### src/rtl/niu_tx_arbiter.sv
// Packet-granular round-robin arbiter merging N_PORTS AXI-Stream requesters onto one
// TX stream, with the output driven from a 2-entry skid buffer.
module niu_tx_arbiter #(
   parameter int unsigned N_PORTS = 4,
   parameter int unsigned DATA_W  = 64,
   parameter int unsigned KEEP_W  = 8
) (
   input  logic                        clk156,
   input  logic                        aresetn,
   input  logic                        arb_en,
   input  logic [N_PORTS-1:0]          s_axis_tvalid,
   output logic [N_PORTS-1:0]          s_axis_tready,
   input  logic [N_PORTS*DATA_W-1:0]   s_axis_tdata,
   input  logic [N_PORTS*KEEP_W-1:0]   s_axis_tkeep,
   input  logic [N_PORTS-1:0]          s_axis_tlast,
   output logic                        m_axis_tvalid,
   input  logic                        m_axis_tready,
   output logic [DATA_W-1:0]           m_axis_tdata,
   output logic [KEEP_W-1:0]           m_axis_tkeep,
   output logic                        m_axis_tlast,
   output logic [N_PORTS-1:0]          grant,
   output logic [31:0]                 pkt_count
);

   localparam int unsigned IDX_W = (N_PORTS > 1) ? $clog2(N_PORTS) : 1;

   typedef enum logic {IDLE, XFER} state_t;

   typedef struct packed {
      logic [DATA_W-1:0] data;
      logic [KEEP_W-1:0] keep;
      logic              last;
   } beat_t;

   state_t             state_q, state_d;
   logic [IDX_W-1:0]   rr_ptr_q, rr_ptr_d;
   logic [IDX_W-1:0]   sel_q, sel_d;
   logic [N_PORTS-1:0] grant_q, grant_d;
   beat_t              head_q, head_d;
   beat_t              tail_q, tail_d;
   logic               head_v_q, head_v_d;
   logic               tail_v_q, tail_v_d;
   logic [31:0]        pkt_count_q, pkt_count_d;

   beat_t              in_beat;
   logic               in_valid;
   logic               push;
   logic               pop;
   logic               found;
   logic [IDX_W-1:0]   pick;
   int unsigned        cand;

   // Mux the granted port's beat.
   always_comb begin
      in_beat  = '0;
      in_valid = 1'b0;
      for (int unsigned i = 0; i < N_PORTS; i++) begin
         if (sel_q == IDX_W'(i)) begin
            in_beat.data = s_axis_tdata[i*DATA_W +: DATA_W];
            in_beat.keep = s_axis_tkeep[i*KEEP_W +: KEEP_W];
            in_beat.last = s_axis_tlast[i];
            in_valid     = s_axis_tvalid[i];
         end
      end
   end

   // Only the owner sees ready, and only while the skid has a free slot.
   always_comb begin
      s_axis_tready = '0;
      if (state_q == XFER && !tail_v_q) begin
         s_axis_tready = grant_q;
      end
   end

   assign push = (state_q == XFER) && in_valid && !tail_v_q;
   assign pop  = head_v_q && m_axis_tready;

   // Cyclic search for the first requester at or after rr_ptr.
   always_comb begin
      found = 1'b0;
      pick  = '0;
      cand  = 0;
      for (int unsigned k = 0; k < N_PORTS; k++) begin
         cand = 32'(rr_ptr_q) + k;
         if (cand >= N_PORTS) begin
            cand = cand - N_PORTS;
         end
         if (!found && s_axis_tvalid[IDX_W'(cand)]) begin
            found = 1'b1;
            pick  = IDX_W'(cand);
         end
      end
   end

   always_comb begin
      state_d  = state_q;
      rr_ptr_d = rr_ptr_q;
      sel_d    = sel_q;
      grant_d  = grant_q;
      case (state_q)
         IDLE: begin
            if (arb_en && found) begin
               state_d = XFER;
               sel_d   = pick;
               grant_d = N_PORTS'(1) << pick;
            end
         end
         XFER: begin
            if (push && in_beat.last) begin
               state_d  = IDLE;
               grant_d  = '0;
               rr_ptr_d = (sel_q == IDX_W'(N_PORTS - 1)) ? '0 : sel_q + IDX_W'(1);
            end
         end
         default: state_d = IDLE;
      endcase
   end

   // Skid buffer: head drives the output, tail absorbs one beat of backpressure.
   always_comb begin
      head_d      = head_q;
      tail_d      = tail_q;
      head_v_d    = head_v_q;
      tail_v_d    = tail_v_q;
      pkt_count_d = pkt_count_q + 32'(pop && head_q.last);
      case ({push, pop})
         2'b10: begin
            if (!head_v_q) begin
               head_d   = in_beat;
               head_v_d = 1'b1;
            end else begin
               tail_d   = in_beat;
               tail_v_d = 1'b1;
            end
         end
         2'b01: begin
            if (tail_v_q) begin
               head_d = tail_q;
            end
            head_v_d = tail_v_q;
            tail_v_d = 1'b0;
         end
         2'b11: begin
            head_d   = in_beat;
            head_v_d = 1'b1;
         end
         default: ;
      endcase
   end

   always_ff @(posedge clk156 or negedge aresetn) begin
      if (!aresetn) begin
         state_q     <= IDLE;
         rr_ptr_q    <= '0;
         sel_q       <= '0;
         grant_q     <= '0;
         head_q      <= '0;
         tail_q      <= '0;
         head_v_q    <= 1'b0;
         tail_v_q    <= 1'b0;
         pkt_count_q <= '0;
      end else begin
         state_q     <= state_d;
         rr_ptr_q    <= rr_ptr_d;
         sel_q       <= sel_d;
         grant_q     <= grant_d;
         head_q      <= head_d;
         tail_q      <= tail_d;
         head_v_q    <= head_v_d;
         tail_v_q    <= tail_v_d;
         pkt_count_q <= pkt_count_d;
      end
   end

   assign m_axis_tvalid = head_v_q;
   assign m_axis_tdata  = head_q.data;
   assign m_axis_tkeep  = head_q.keep;
   assign m_axis_tlast  = head_q.last;
   assign grant         = grant_q;
   assign pkt_count     = pkt_count_q;

endmodule

### config.mk
export PLATFORM = asap7
export DESIGN_NAME = niu_tx_arbiter
export DESIGN_NICKNAME = d
export VERILOG_FILES = /design/src/rtl/niu_tx_arbiter.sv
export SDC_FILE = /design/constraint.sdc
export NUM_CORES = 1
export LEC_CHECK = 0
export ABC_CLOCK_PERIOD_IN_PS = 1580
export BUFFER_PORTS_ARGS = -buffer_cell BUFx2_ASAP7_75t_R
export CAP_MARGIN = 10
export CORE_MARGIN = 1.5
export CORE_UTILIZATION = 50
export CORNER = WC
export CTS_CLUSTER_DIAMETER = 30
export DETAILED_ROUTE_END_ITERATION = 8
export PLACE_DENSITY = 0.78
export SYNTH_ARGS = -nofsm -noshare
export SYNTH_HDL_FRONTEND = slang
export SYNTH_SLANG_ARGS = --single-unit
export TNS_END_PERCENT = 1
### constraint.sdc
# times in ps, capacitances in fF
create_clock -name clk156 -period 1580 [get_ports clk156]
set_clock_uncertainty 15 [all_clocks]
set_input_delay 316 -clock clk156 [delete_from_list [all_inputs] [get_ports clk156]]
set_output_delay 316 -clock clk156 [all_outputs]
set_load 1 [all_outputs]
==> flow_summary_export.csv, run 1 <==
group,metric,value,unit
power,clockPowerShare,0.129,
routing,dr.max_layer_used,"M5",
routing,drt-total-wl,4550,um
placement,place_ws,691,ps
logic_synthesis,synth_cell_types,31,
power,power,647,uW
setup_path,cpMaxStageDelayCell,"BUFx2",
sta,worst_slew_pin_slew,282,ps
logic_synthesis,ys_ff_latch,189,
sta,finalSetupTns,0,ps
min_path,min_path_type,"flip-flop to flip-flop",
cts,cts_resized,0,
logic_synthesis,yosysMostFrequentCell,"INVx1",
global_routing,track_usage,0.114,
power,p_sw,249,uW
min_path,hp-start,"tail_q[41]",
routing,vias,14565,
routing,wl_m2,1440,um
cells_and_area,drive_gt1_frac,0.387,
setup_path,cp_common_cell,"OA21x2",
setup_path,ff2ff_path_depth,7,
cts,cts_max_path_buffers,2,
power,powerDensity,3030,nW/um^2
logic_synthesis,syn-cell-area,172,um^2
setup_path,startpoint,"sel_q[1]",
cells_and_area,stdcell_area,213,um^2
logic_synthesis,yosys.area.top_type,"DFFASRHQNx1",
global_routing,grt_pass1_wl,6800,um
power,combPwrFrac,0.565,
global_routing,grt-ovfl-total,0,
routing,postRouteAntennaNets,0,
power,leakage,1910,nW
cts,cts_htree_levels,4,
logic_synthesis,synth_ff_type,"DFFASRHQNx1",
cts,cts_root_buf,"BUFx4",
routing,drtIter0Drc,397,
cts,clk_pin_slew,25,ps
cts,clock-sinks,189,
logic_synthesis,synth_top_area_frac,0.417,
setup_path,crit_path_max_incr_delay,156,ps
cells_and_area,fillers,1844,
floorplanning,dieWidth,21.5,um
logic_synthesis,synthArstFlopShare,1.00,
cts,clk_latency,127,ps
logic_synthesis,syn_avg_cell_area,0.127,um^2
cells_and_area,antenna_cells,0,
power,ir_drop,1290,uV
cts,cts_tree,"built",
setup_path,path_class,"flip-flop to flip-flop",
sta,fmax,1.18,GHz
sta,slew_headroom,0.118,
logic_synthesis,ys_top_cells_by_area,"DFFASRHQNx1 42%, OA211x2 10%, INVx1 8.6%, NAND2x1 7.6%, OA222x2 7.4%",
cts,numCtsBuffers,17,
logic_synthesis,synth_warnings,1,
routing,avgViaCountPerCell,7.17,
setup_path,worstPathRequired,1658,ps
power,intPower,395,uW
setup_path,crit_chain,"BUFx3 -> INVx3 -> OA21x2 -> AO22x2 -> OA21x2 -> BUFx2 -> OA222x2",
floorplanning,rows,68,
power,p_sw_frac,0.385,
routing,detail_route.wl_per_cell,2.24,um
floorplanning,die_h,21.5,um
routing,drc_errors,0,
setup_path,timing.rr.end,"m_axis_tdata[55]",
setup_path,reg2reg_slack,731,ps
sta,grt_setup_unrepaired,"false",
routing,firstDrtPassIters,4,
floorplanning,initial_utilization,0.506,
status,outcome,"finished, final reports clean",
cts,cts_setup_buffers,0,
sta,timing.final.crit_period,849,ps
flow_run,maxCapViolCount,0,
floorplanning,dieArea,463,um^2
power,pwr-share-seq,0.306,
placement,portBuffers,413,
setup_path,crit-reg2reg-launch,"sel_q[1]",
logic_synthesis,syn_inst,1347,
sta,hold_viol_final,0,
sta,report.final.setup_viol,0,
floorplanning,io_pins,414,
logic_synthesis,synth-seq-area-share,0.417,
routing,wl_m3,2070,um
global_routing,grt_pass1_vias,13033,
setup_path,crit_path_end,"m_axis_tdata[55]",
placement,gp_congestion,0.576,
placement,dpl.hpwl,3380,um
cells_and_area,fin_nets,2184,
cts,hold_buffers,0,
sta,timing.final.crit_share,0.538,
cells_and_area,area_growth,24.3,%
floorplanning,core,339,um^2
setup_path,cp-start-kind,"flip-flop",
placement,placed_area,208,um^2
global_routing,grt_max_degree,91,
sta,finalMaxSlewViolations,0,
routing,dr_wl_m4,676,um
setup_path,cp_max_fo,76,
setup_path,endpoint_kind,"flip-flop",
sta,fin_ws,731,ps
cells_and_area,post-route-util,0.629,
logic_synthesis,synthTopCellsByCount,"336 x INVx1, 189 x DFFASRHQNx1, 150 x NAND2x1, 150 x OA211x2, 97 x BUFx2",
setup_path,crit_arrival,928,ps
-- logic make-up after synthesis --
| family | after synthesis | share of synthesized area |
|---|---|---|
| other | 1 | 0.000255 |
| AND/OR/NAND/NOR | 367 | 0.192 |
| XOR/XNOR | 30 | 0.0284 |
| buffers and inverters | 434 | 0.128 |
| flip-flops | 189 | 0.417 |
| AO/OA/AOI/OAI | 326 | 0.235 |
-- worst max-delay path, delay by kind of cell (launching register included) --
family / cells / cell delay (ps)
flops: 1 / 86
compound gates: 4 / 315
buf+inv: 3 / 367
-- worst min-delay path by stage --
stage	end	cells after the start
5_1_grt	tail_q[3]	2
3_5_place_dp	tail_q[26]	2
4_1_cts	tail_q[26]	2
3_3_place_gp	state_q	1
6_report	tail_q[41]	2
2_1_floorplan	state_q	1
-- state kept, by name, summed over array words and instances, names as in the netlist --
signal,flops
grant,4
m_axis_tdata,64
m_axis_tkeep,8
m_axis_tlast,1
m_axis_tvalid,1
pkt_count,32
rr_ptr_q,2
sel_q,2
state_q,1
tail_q,73
tail_v_q,1
-- per-layer routing --
layer  up-vias  track usage
M7           -            0
M6           0            0
M4         314       0.0439
M2        7622        0.251
M3        1270        0.217
M1        5359            -
M5           0       0.0508
-- power groups by stage --
| stage | sequential [mW] | clock, mW | combinational [mW] |
|---|---|---|---|
| after floorplan | 0.197 | 0 | 0.293 |
| after global placement | 0.200 | 0 | 0.360 |
| after detailed placement | 0.200 | 0 | 0.365 |
| after CTS | 0.198 | 0.0839 | 0.365 |
| after global routing | 0.200 | 0.0875 | 0.383 |
| final | 0.198 | 0.0835 | 0.365 |
-- area by class of cell --
| type | count | area [um^2] | area share |
|---|---|---|---|
| clock buffer | 20 | 3.72 | 0.0174 |
| clock inverter | 10 | 1.24 | 0.00581 |
| inverter | 336 | 14.7 | 0.0690 |
| multi-input combinational | 723 | 78.1 | 0.366 |
| sequential | 189 | 71.6 | 0.336 |
| tap | 136 | 3.97 | 0.0186 |
| tie | 189 | 8.27 | 0.0387 |
| timing repair buffer | 428 | 31.7 | 0.149 |
-- cells in the final DEF (no fill, tap or decap), drive strengths merged --
| master | count |
|---|---|
| TIEHI | 189 |
| AO221 | 2 |
| NAND2 | 150 |
| NOR3 | 1 |
| OR4 | 16 |
| DFFASRHQN | 189 |
| AOI22 | 3 |
| AOI21 | 2 |
| NAND3 | 1 |
| OR2 | 7 |
| AOI211 | 1 |
| XOR2 | 1 |
| OA21 | 5 |
| AND3 | 79 |
| OA222 | 73 |
| OA211 | 150 |
| OAI21 | 6 |
| OR3 | 11 |
| AO21 | 81 |
| AO31 | 2 |
| BUF | 448 |
| AND2 | 7 |
| CKINVDC | 1 |
| XNOR2 | 29 |
| INV | 345 |
| AO22 | 1 |
| OR5 | 11 |
| NOR2 | 84 |
-- through the flow --
step	hold WS (ps)	instances
2_1_floorplan	80.2	1535
4_1_cts	87.7	2031
3_5_place_dp	87.2	2001
5_1_grt	89.3	2031
6_report	87.8	2031
3_3_place_gp	86.4	2001
(Power assumes the default switching activity.)
==> inputs of run 2 (changes only) <==
- ABC_CLOCK_PERIOD_IN_PS: 1580 -> 810
- clock period: 1580 -> 810 ps (I/O delays scaled with it)
==> run 2 against run 1 <==
  * Clock-buffer cell count rose by 3
  * Largest cell class unchanged
  * Via count rose by 0.16%
  * Sequential cell count unchanged
  * Critical path type unchanged
==> flow_summary_export.csv, run 2 (same netlist as run 1, synthesis figures left out) <==
group,metric,value,unit
sta,finalSetupTns,0,ps
power,leakage,1930,nW
cells_and_area,fin_nets,2189,
setup_path,cp_max_fo,67,
cells_and_area,drive_gt1_frac,0.389,
placement,place_ws,170,ps
power,power,1.27,mW
placement,portBuffers,413,
sta,fin_ws,144,ps
routing,drt-total-wl,4660,um
power,ir_drop,2450,uV
cts,cts_tree,"built",
cells_and_area,mostFrequentLayoutCell,"BUFx2",
setup_path,crit_arrival,747,ps
setup_path,worstPathRequired,891,ps
floorplanning,rows,68,
sta,finalMaxSlewViolations,0,
cts,hold_buffers,0,
routing,postRouteAntennaNets,0,
sta,timing.final.crit_share,0.822,
sta,slew_headroom,0.148,
cts,clk_latency,130,ps
sta,fmax,1.50,GHz
sta,timing.final.crit_period,666,ps
floorplanning,io_pins,414,
sta,report.final.setup_viol,0,
routing,avgViaCountPerCell,7.16,
setup_path,path_class,"flip-flop to flip-flop",
cts,clk_pin_slew,28,ps
cts,cts_resized,0,
sta,grt_setup_unrepaired,"false",
routing,firstDrtPassIters,4,
flow_run,maxCapViolCount,0,
placement,gp_congestion,0.583,
routing,vias,14588,
cells_and_area,largest_reg_flops,73,
cts,cts_htree_levels,4,
cts,cts_max_path_buffers,2,
sta,worst_slew_pin_slew,273,ps
cts,clock-sinks,189,
floorplanning,dieArea,463,um^2
cells_and_area,antenna_cells,0,
sta,hold_viol_final,0,
global_routing,track_usage,0.119,
global_routing,grt_pass1_vias,13448,
routing,detail_route.wl_per_cell,2.29,um
floorplanning,initial_utilization,0.506,
global_routing,grt_pass1_wl,7040,um
global_routing,grt_max_degree,96,
status,outcome,"finished, final reports clean",
cts,numCtsBuffers,17,
routing,drtIter0Drc,321,
routing,drc_errors,0,
min_path,min_path_type,"input port to async pin",
floorplanning,die_h,21.5,um
global_routing,grt-ovfl-total,0,
setup_path,cp-start-kind,"flip-flop",
cells_and_area,fillers,1860,
cells_and_area,area_growth,24.9,%
power,powerDensity,5940,nW/um^2
placement,dpl.hpwl,3450,um
floorplanning,core,339,um^2
cts,cts_root_buf,"BUFx4",
cts,cts_setup_buffers,0,
floorplanning,dieWidth,21.5,um
cells_and_area,final_cell_mix,"421 x BUFx2, 335 x INVx1, 189 x DFFASRHQNx1, 189 x TIEHIx1",
cells_and_area,largest_register,"tail_q",
setup_path,endpoint_kind,"flip-flop",
==> run 2: where the power goes <==
part           switching, mW  internal, mW
Sequential            0.0383         0.349
Clock                 0.0817        0.0922
Combinational          0.368         0.343
Total                  0.488         0.784
==> run 2: worst max-delay path, cell delays in order, from the launching register on <==
cell and delay, ps:
DFFASRHQNx1 154, BUFx2 112, BUFx5 99, NAND2x1 31, OA211x2 63, NOR2x1 24
AND3x1 39, AO21x1 26
==> run 2: per-layer routing <==
metal / vias to the layer above / global-route usage / routed length [um]
M7: - / 0 / 0
M6: 0 / 0 / 0
M5: 2 / 0.0572 / 397
M4: 308 / 0.0473 / 688
M3: 1220 / 0.222 / 2070
M2: 7689 / 0.262 / 1510
M1: 5369 / - / -
==> run 2: worst paths after layout <==
| check | to | slack [ps] | cells after the start | startpoint |
|---|---|---|---|---|
| min | tail_q[28] | 25 | 1 | aresetn |
| max in group asynchronous | tail_q[57] | 507 | 2 | aresetn |
| min in group clk156 | m_axis_tvalid | 70 | 3 | m_axis_tready |
| min reg2reg | tail_q[63] | 87 | 2 | tail_q[63] |
| max reg2reg | tail_q[41] | 144 | 7 | sel_q[0] |
| max | tail_q[41] | 144 | 7 | sel_q[0] |
==> run 2: final cells by class <==
class | instances | area [um^2] | share of cell area
Clock buffer | 23 | 4.37 | 0.0204
Clock inverter | 9 | 1.11 | 0.00517
Inverter | 336 | 14.7 | 0.0687
Tie cell | 189 | 8.27 | 0.0386
Sequential cell | 189 | 71.6 | 0.334
Timing Repair Buffer | 433 | 32.2 | 0.150
Tap cell | 136 | 3.97 | 0.0185
Multi-Input combinational cell | 723 | 78.1 | 0.364
==> run 2: per-stage QoR <==
stage | util | hold WS, ps | instance area [um^2] | std cells
floorplan | - | 80.2 | 180 | 1535
global placement | 0.616 | 87.0 | 209 | 2006
detailed placement | 0.616 | 87.2 | 209 | 2006
CTS | 0.632 | 31.4 | 214 | 2038
global route | 0.632 | 15.5 | 214 | 2038
finish | 0.632 | 24.7 | 214 | 2038
==> inputs of run 3 (changes only) <==
- ABC_AREA: default -> 1
- ABC_CLOCK_PERIOD_IN_PS: 810 -> 590
- CORE_UTILIZATION: 50 -> 49
- PLACE_DENSITY: 0.78 -> 0.79
- clock period: 810 -> 590 ps (I/O delays scaled with it)
==> run 3 against run 2 <==
  * Critical path depth increased by 2
  * Core utilization shrank 1.7 points
  * First-iteration DRC count fell by 8.1%
==> flow_summary_export.csv, run 3 <==
group,metric,value,unit
status,outcome,"finished, final reports clean",
setup_path,endpoint_kind,"flip-flop",
sta,report.final.setup_viol,0,
cells_and_area,fin_nets,2294,
logic_synthesis,synth-seq-area-share,0.379,
cts,numCtsBuffers,17,
cells_and_area,final_cell_mix,"428 x BUFx2, 239 x NAND2x1, 189 x DFFASRHQNx1, 189 x TIEHIx1, 169 x OAI21x1",
logic_synthesis,syn_avg_cell_area,0.133,um^2
sta,timing.final.crit_share,0.968,
routing,postRouteAntennaNets,0,
sta,fmax,1.75,GHz
cells_and_area,antenna_cells,0,
logic_synthesis,ys_ff_latch,189,
floorplanning,dieArea,512,um^2
sta,finalMaxSlewViolations,0,
flow_run,maxCapViolCount,0,
cts,clk_latency,130,ps
cells_and_area,mostFrequentLayoutCell,"BUFx2",
logic_synthesis,ys_top_cells_by_area,"DFFASRHQNx1 38%, NAND2x1 11%, OAI21x1 10%, NOR2x1 5.3%, AO22x1 4.7%",
placement,dp.cells,2118,
logic_synthesis,synthTopCellsByCount,"239 x NAND2x1, 189 x DFFASRHQNx1, 170 x INVx1, 169 x OAI21x1, 114 x NOR2x1",
power,leakage,2210,nW
logic_synthesis,synth_compound_area_frac,0.278,
floorplanning,core,381,um^2
cells_and_area,drive_gt1_frac,0.328,
setup_path,path_class,"flip-flop to flip-flop",
routing,drt-total-wl,5410,um
cells_and_area,stdcell_area,234,um^2
sta,slew_headroom,0.254,
logic_synthesis,synth_top_area_frac,0.379,
setup_path,reg2reg_slack,19,ps
logic_synthesis,yosysMostFrequentCell,"NAND2x1",
floorplanning,initial_utilization,0.496,
cts,cts_root_buf,"BUFx4",
floorplanning,io_pins,414,
logic_synthesis,syn_inst,1424,
routing,drc_errors,0,
logic_synthesis,syn-cell-area,189,um^2
floorplanning,die_h,22.6,um
power,ir_drop,5230,uV
cells_and_area,fin_cells,2151,
placement,portBuffers,413,
setup_path,cp_max_fo,42,
sta,worst_slew_pin_slew,239,ps
routing,detail_route.wl_per_cell,2.51,um
cells_and_area,fillers,2058,
logic_synthesis,synth-adder-area-share,0,
floorplanning,rows,72,
logic_synthesis,synth_warnings,1,
sta,grt_setup_unrepaired,"false",
routing,drtIter0Drc,295,
global_routing,grt-ovfl-total,0,
logic_synthesis,synth_xor_area_frac,0.0272,
global_routing,grt_pass1_wl,8110,um
power,power,2.01,mW
min_path,min_path_type,"input port to async pin",
placement,gp_congestion,0.590,
logic_synthesis,synth_ff_type,"DFFASRHQNx1",
global_routing,grt_use_m4,0.0555,
placement,dpl.hpwl,4160,um
routing,vias,15416,
power,powerDensity,8590,nW/um^2
cts,clock-sinks,189,
global_routing,track_usage,0.126,
routing,avgViaCountPerCell,7.17,
logic_synthesis,synthArstFlopShare,1.00,
cells_and_area,area_growth,24.0,%
logic_synthesis,synth_comb_area_leader,"compound AO/OA/AOI/OAI gates",
setup_path,cp-start-kind,"flip-flop",
sta,hold_ws,10.8,ps
sta,finalSetupTns,0,ps
global_routing,use_m2,0.272,
cts,clk_pin_slew,26,ps
logic_synthesis,yosys.area.top_type,"DFFASRHQNx1",
cells_and_area,largest_register,"tail_q",
logic_synthesis,synth_cell_types,27,
logic_synthesis,synth-simple-area-share,0.239,
cts,cts_tree,"built",
routing,firstDrtPassIters,4,
setup_path,crit_arrival,646,ps
global_routing,grt_max_degree,83,
sta,timing.final.crit_period,571,ps
global_routing,grt_pass1_vias,14545,
global_routing,grtUsagem3,0.247,
placement,placed_area,229,um^2
cts,cts_htree_levels,4,
global_routing,top_usage_layer,"M2",
cells_and_area,largest_reg_flops,73,
cts,cts_max_path_buffers,2,
sta,hold_viol_final,0,
setup_path,worstPathRequired,665,ps
floorplanning,dieWidth,22.6,um
[run 3: changes by cell type after synthesis, moves of 31 or more]
cell,delta
OA22x2,+34
AO22x1,+66
OA211x2,-150
AND2x2,+88
AO21x1,-31
AND3x1,-39
OAI21x1,+163
AOI21x1,+65
OA222x2,-73
NAND2x1,+89
INVx1,-166
[run 3: repair_timing]
| item | in CTS | in global routing |
|---|---|---|
| setup buffers | 0 | 0 |
| endpoints found under the setup margin | 1 | 37 |
| pin swaps | 0 | 0 |
| hold buffers | 1 | 0 |
| resized for setup | 1 | 3 |
| hold endpoints to repair | 21 | 0 |
[run 3: per-stage QoR]
step	util	setup WS (ps)
floorplan	-	85.1
finish	0.615	19.1
global placement	0.601	15.7
global route	0.615	1.72
detailed placement	0.601	3.22
CTS	0.615	7.54
[run 3: cells by family (layout without fill, tap and decap cells)]
| kind of cell | count (synthesis) | count (layout) |
|---|---|---|
| DFF | 189 | 189 |
| and+or+nand+nor | 507 | 507 |
| AOI/OAI and AO/OA | 431 | 431 |
| xor gates and xnor gates | 32 | 32 |
| buffers and inverters | 264 | 659 |
| other | 1 | 189 |
[run 3: where the power goes]
part	total (mW)	switching, mW	internal [mW]
Sequential	0.545	0.0725	0.472
Combinational	1.23	0.732	0.500
Clock	0.234	0.115	0.118
Total	2.01	0.920	1.09
[run 3: cell type report]
| class | instances | area, um^2 | area share |
|---|---|---|---|
| clock inverters | 11 | 1.01 | 0.00429 |
| tie cells | 189 | 8.27 | 0.0353 |
| well taps | 144 | 4.20 | 0.0179 |
| repair buffers | 456 | 34.8 | 0.148 |
| multi-input cells | 970 | 103 | 0.439 |
| flip-flops and latches | 189 | 71.6 | 0.306 |
| clock buffers | 21 | 4.02 | 0.0172 |
| inverters | 171 | 7.58 | 0.0324 |
[run 3: worst max-delay path: stages, from the launching register on]
cell	delay, ps
DFFASRHQNx1	96
BUFx3	55
NOR2x2	23
BUFx8	78
INVx4	28
BUFx3	73
NAND2x1	50
OAI22x1	27
AND2x2	44
AOI21x1	18
[run 3: layer usage]
layer	part of all wire	wire length (um)	vias up
M7	0	0	-
M6	0	0	0
M5	0.060	326	0
M4	0.15	792	243
M3	0.47	2540	1223
M2	0.32	1750	8331
M1	-	-	5619
[run 3: worst paths after layout]
check,startpoint,end,depth (start not counted)
max in group asynchronous,aresetn,m_axis_tdata[48],3
min in group clk156,s_axis_tdata[225],tail_q[42],3
min,aresetn,pkt_count[30],2
max,sel_q[0],tail_q[47],9
min reg2reg,tail_q[0],tail_q[0],1
max reg2reg,sel_q[0],tail_q[47],9
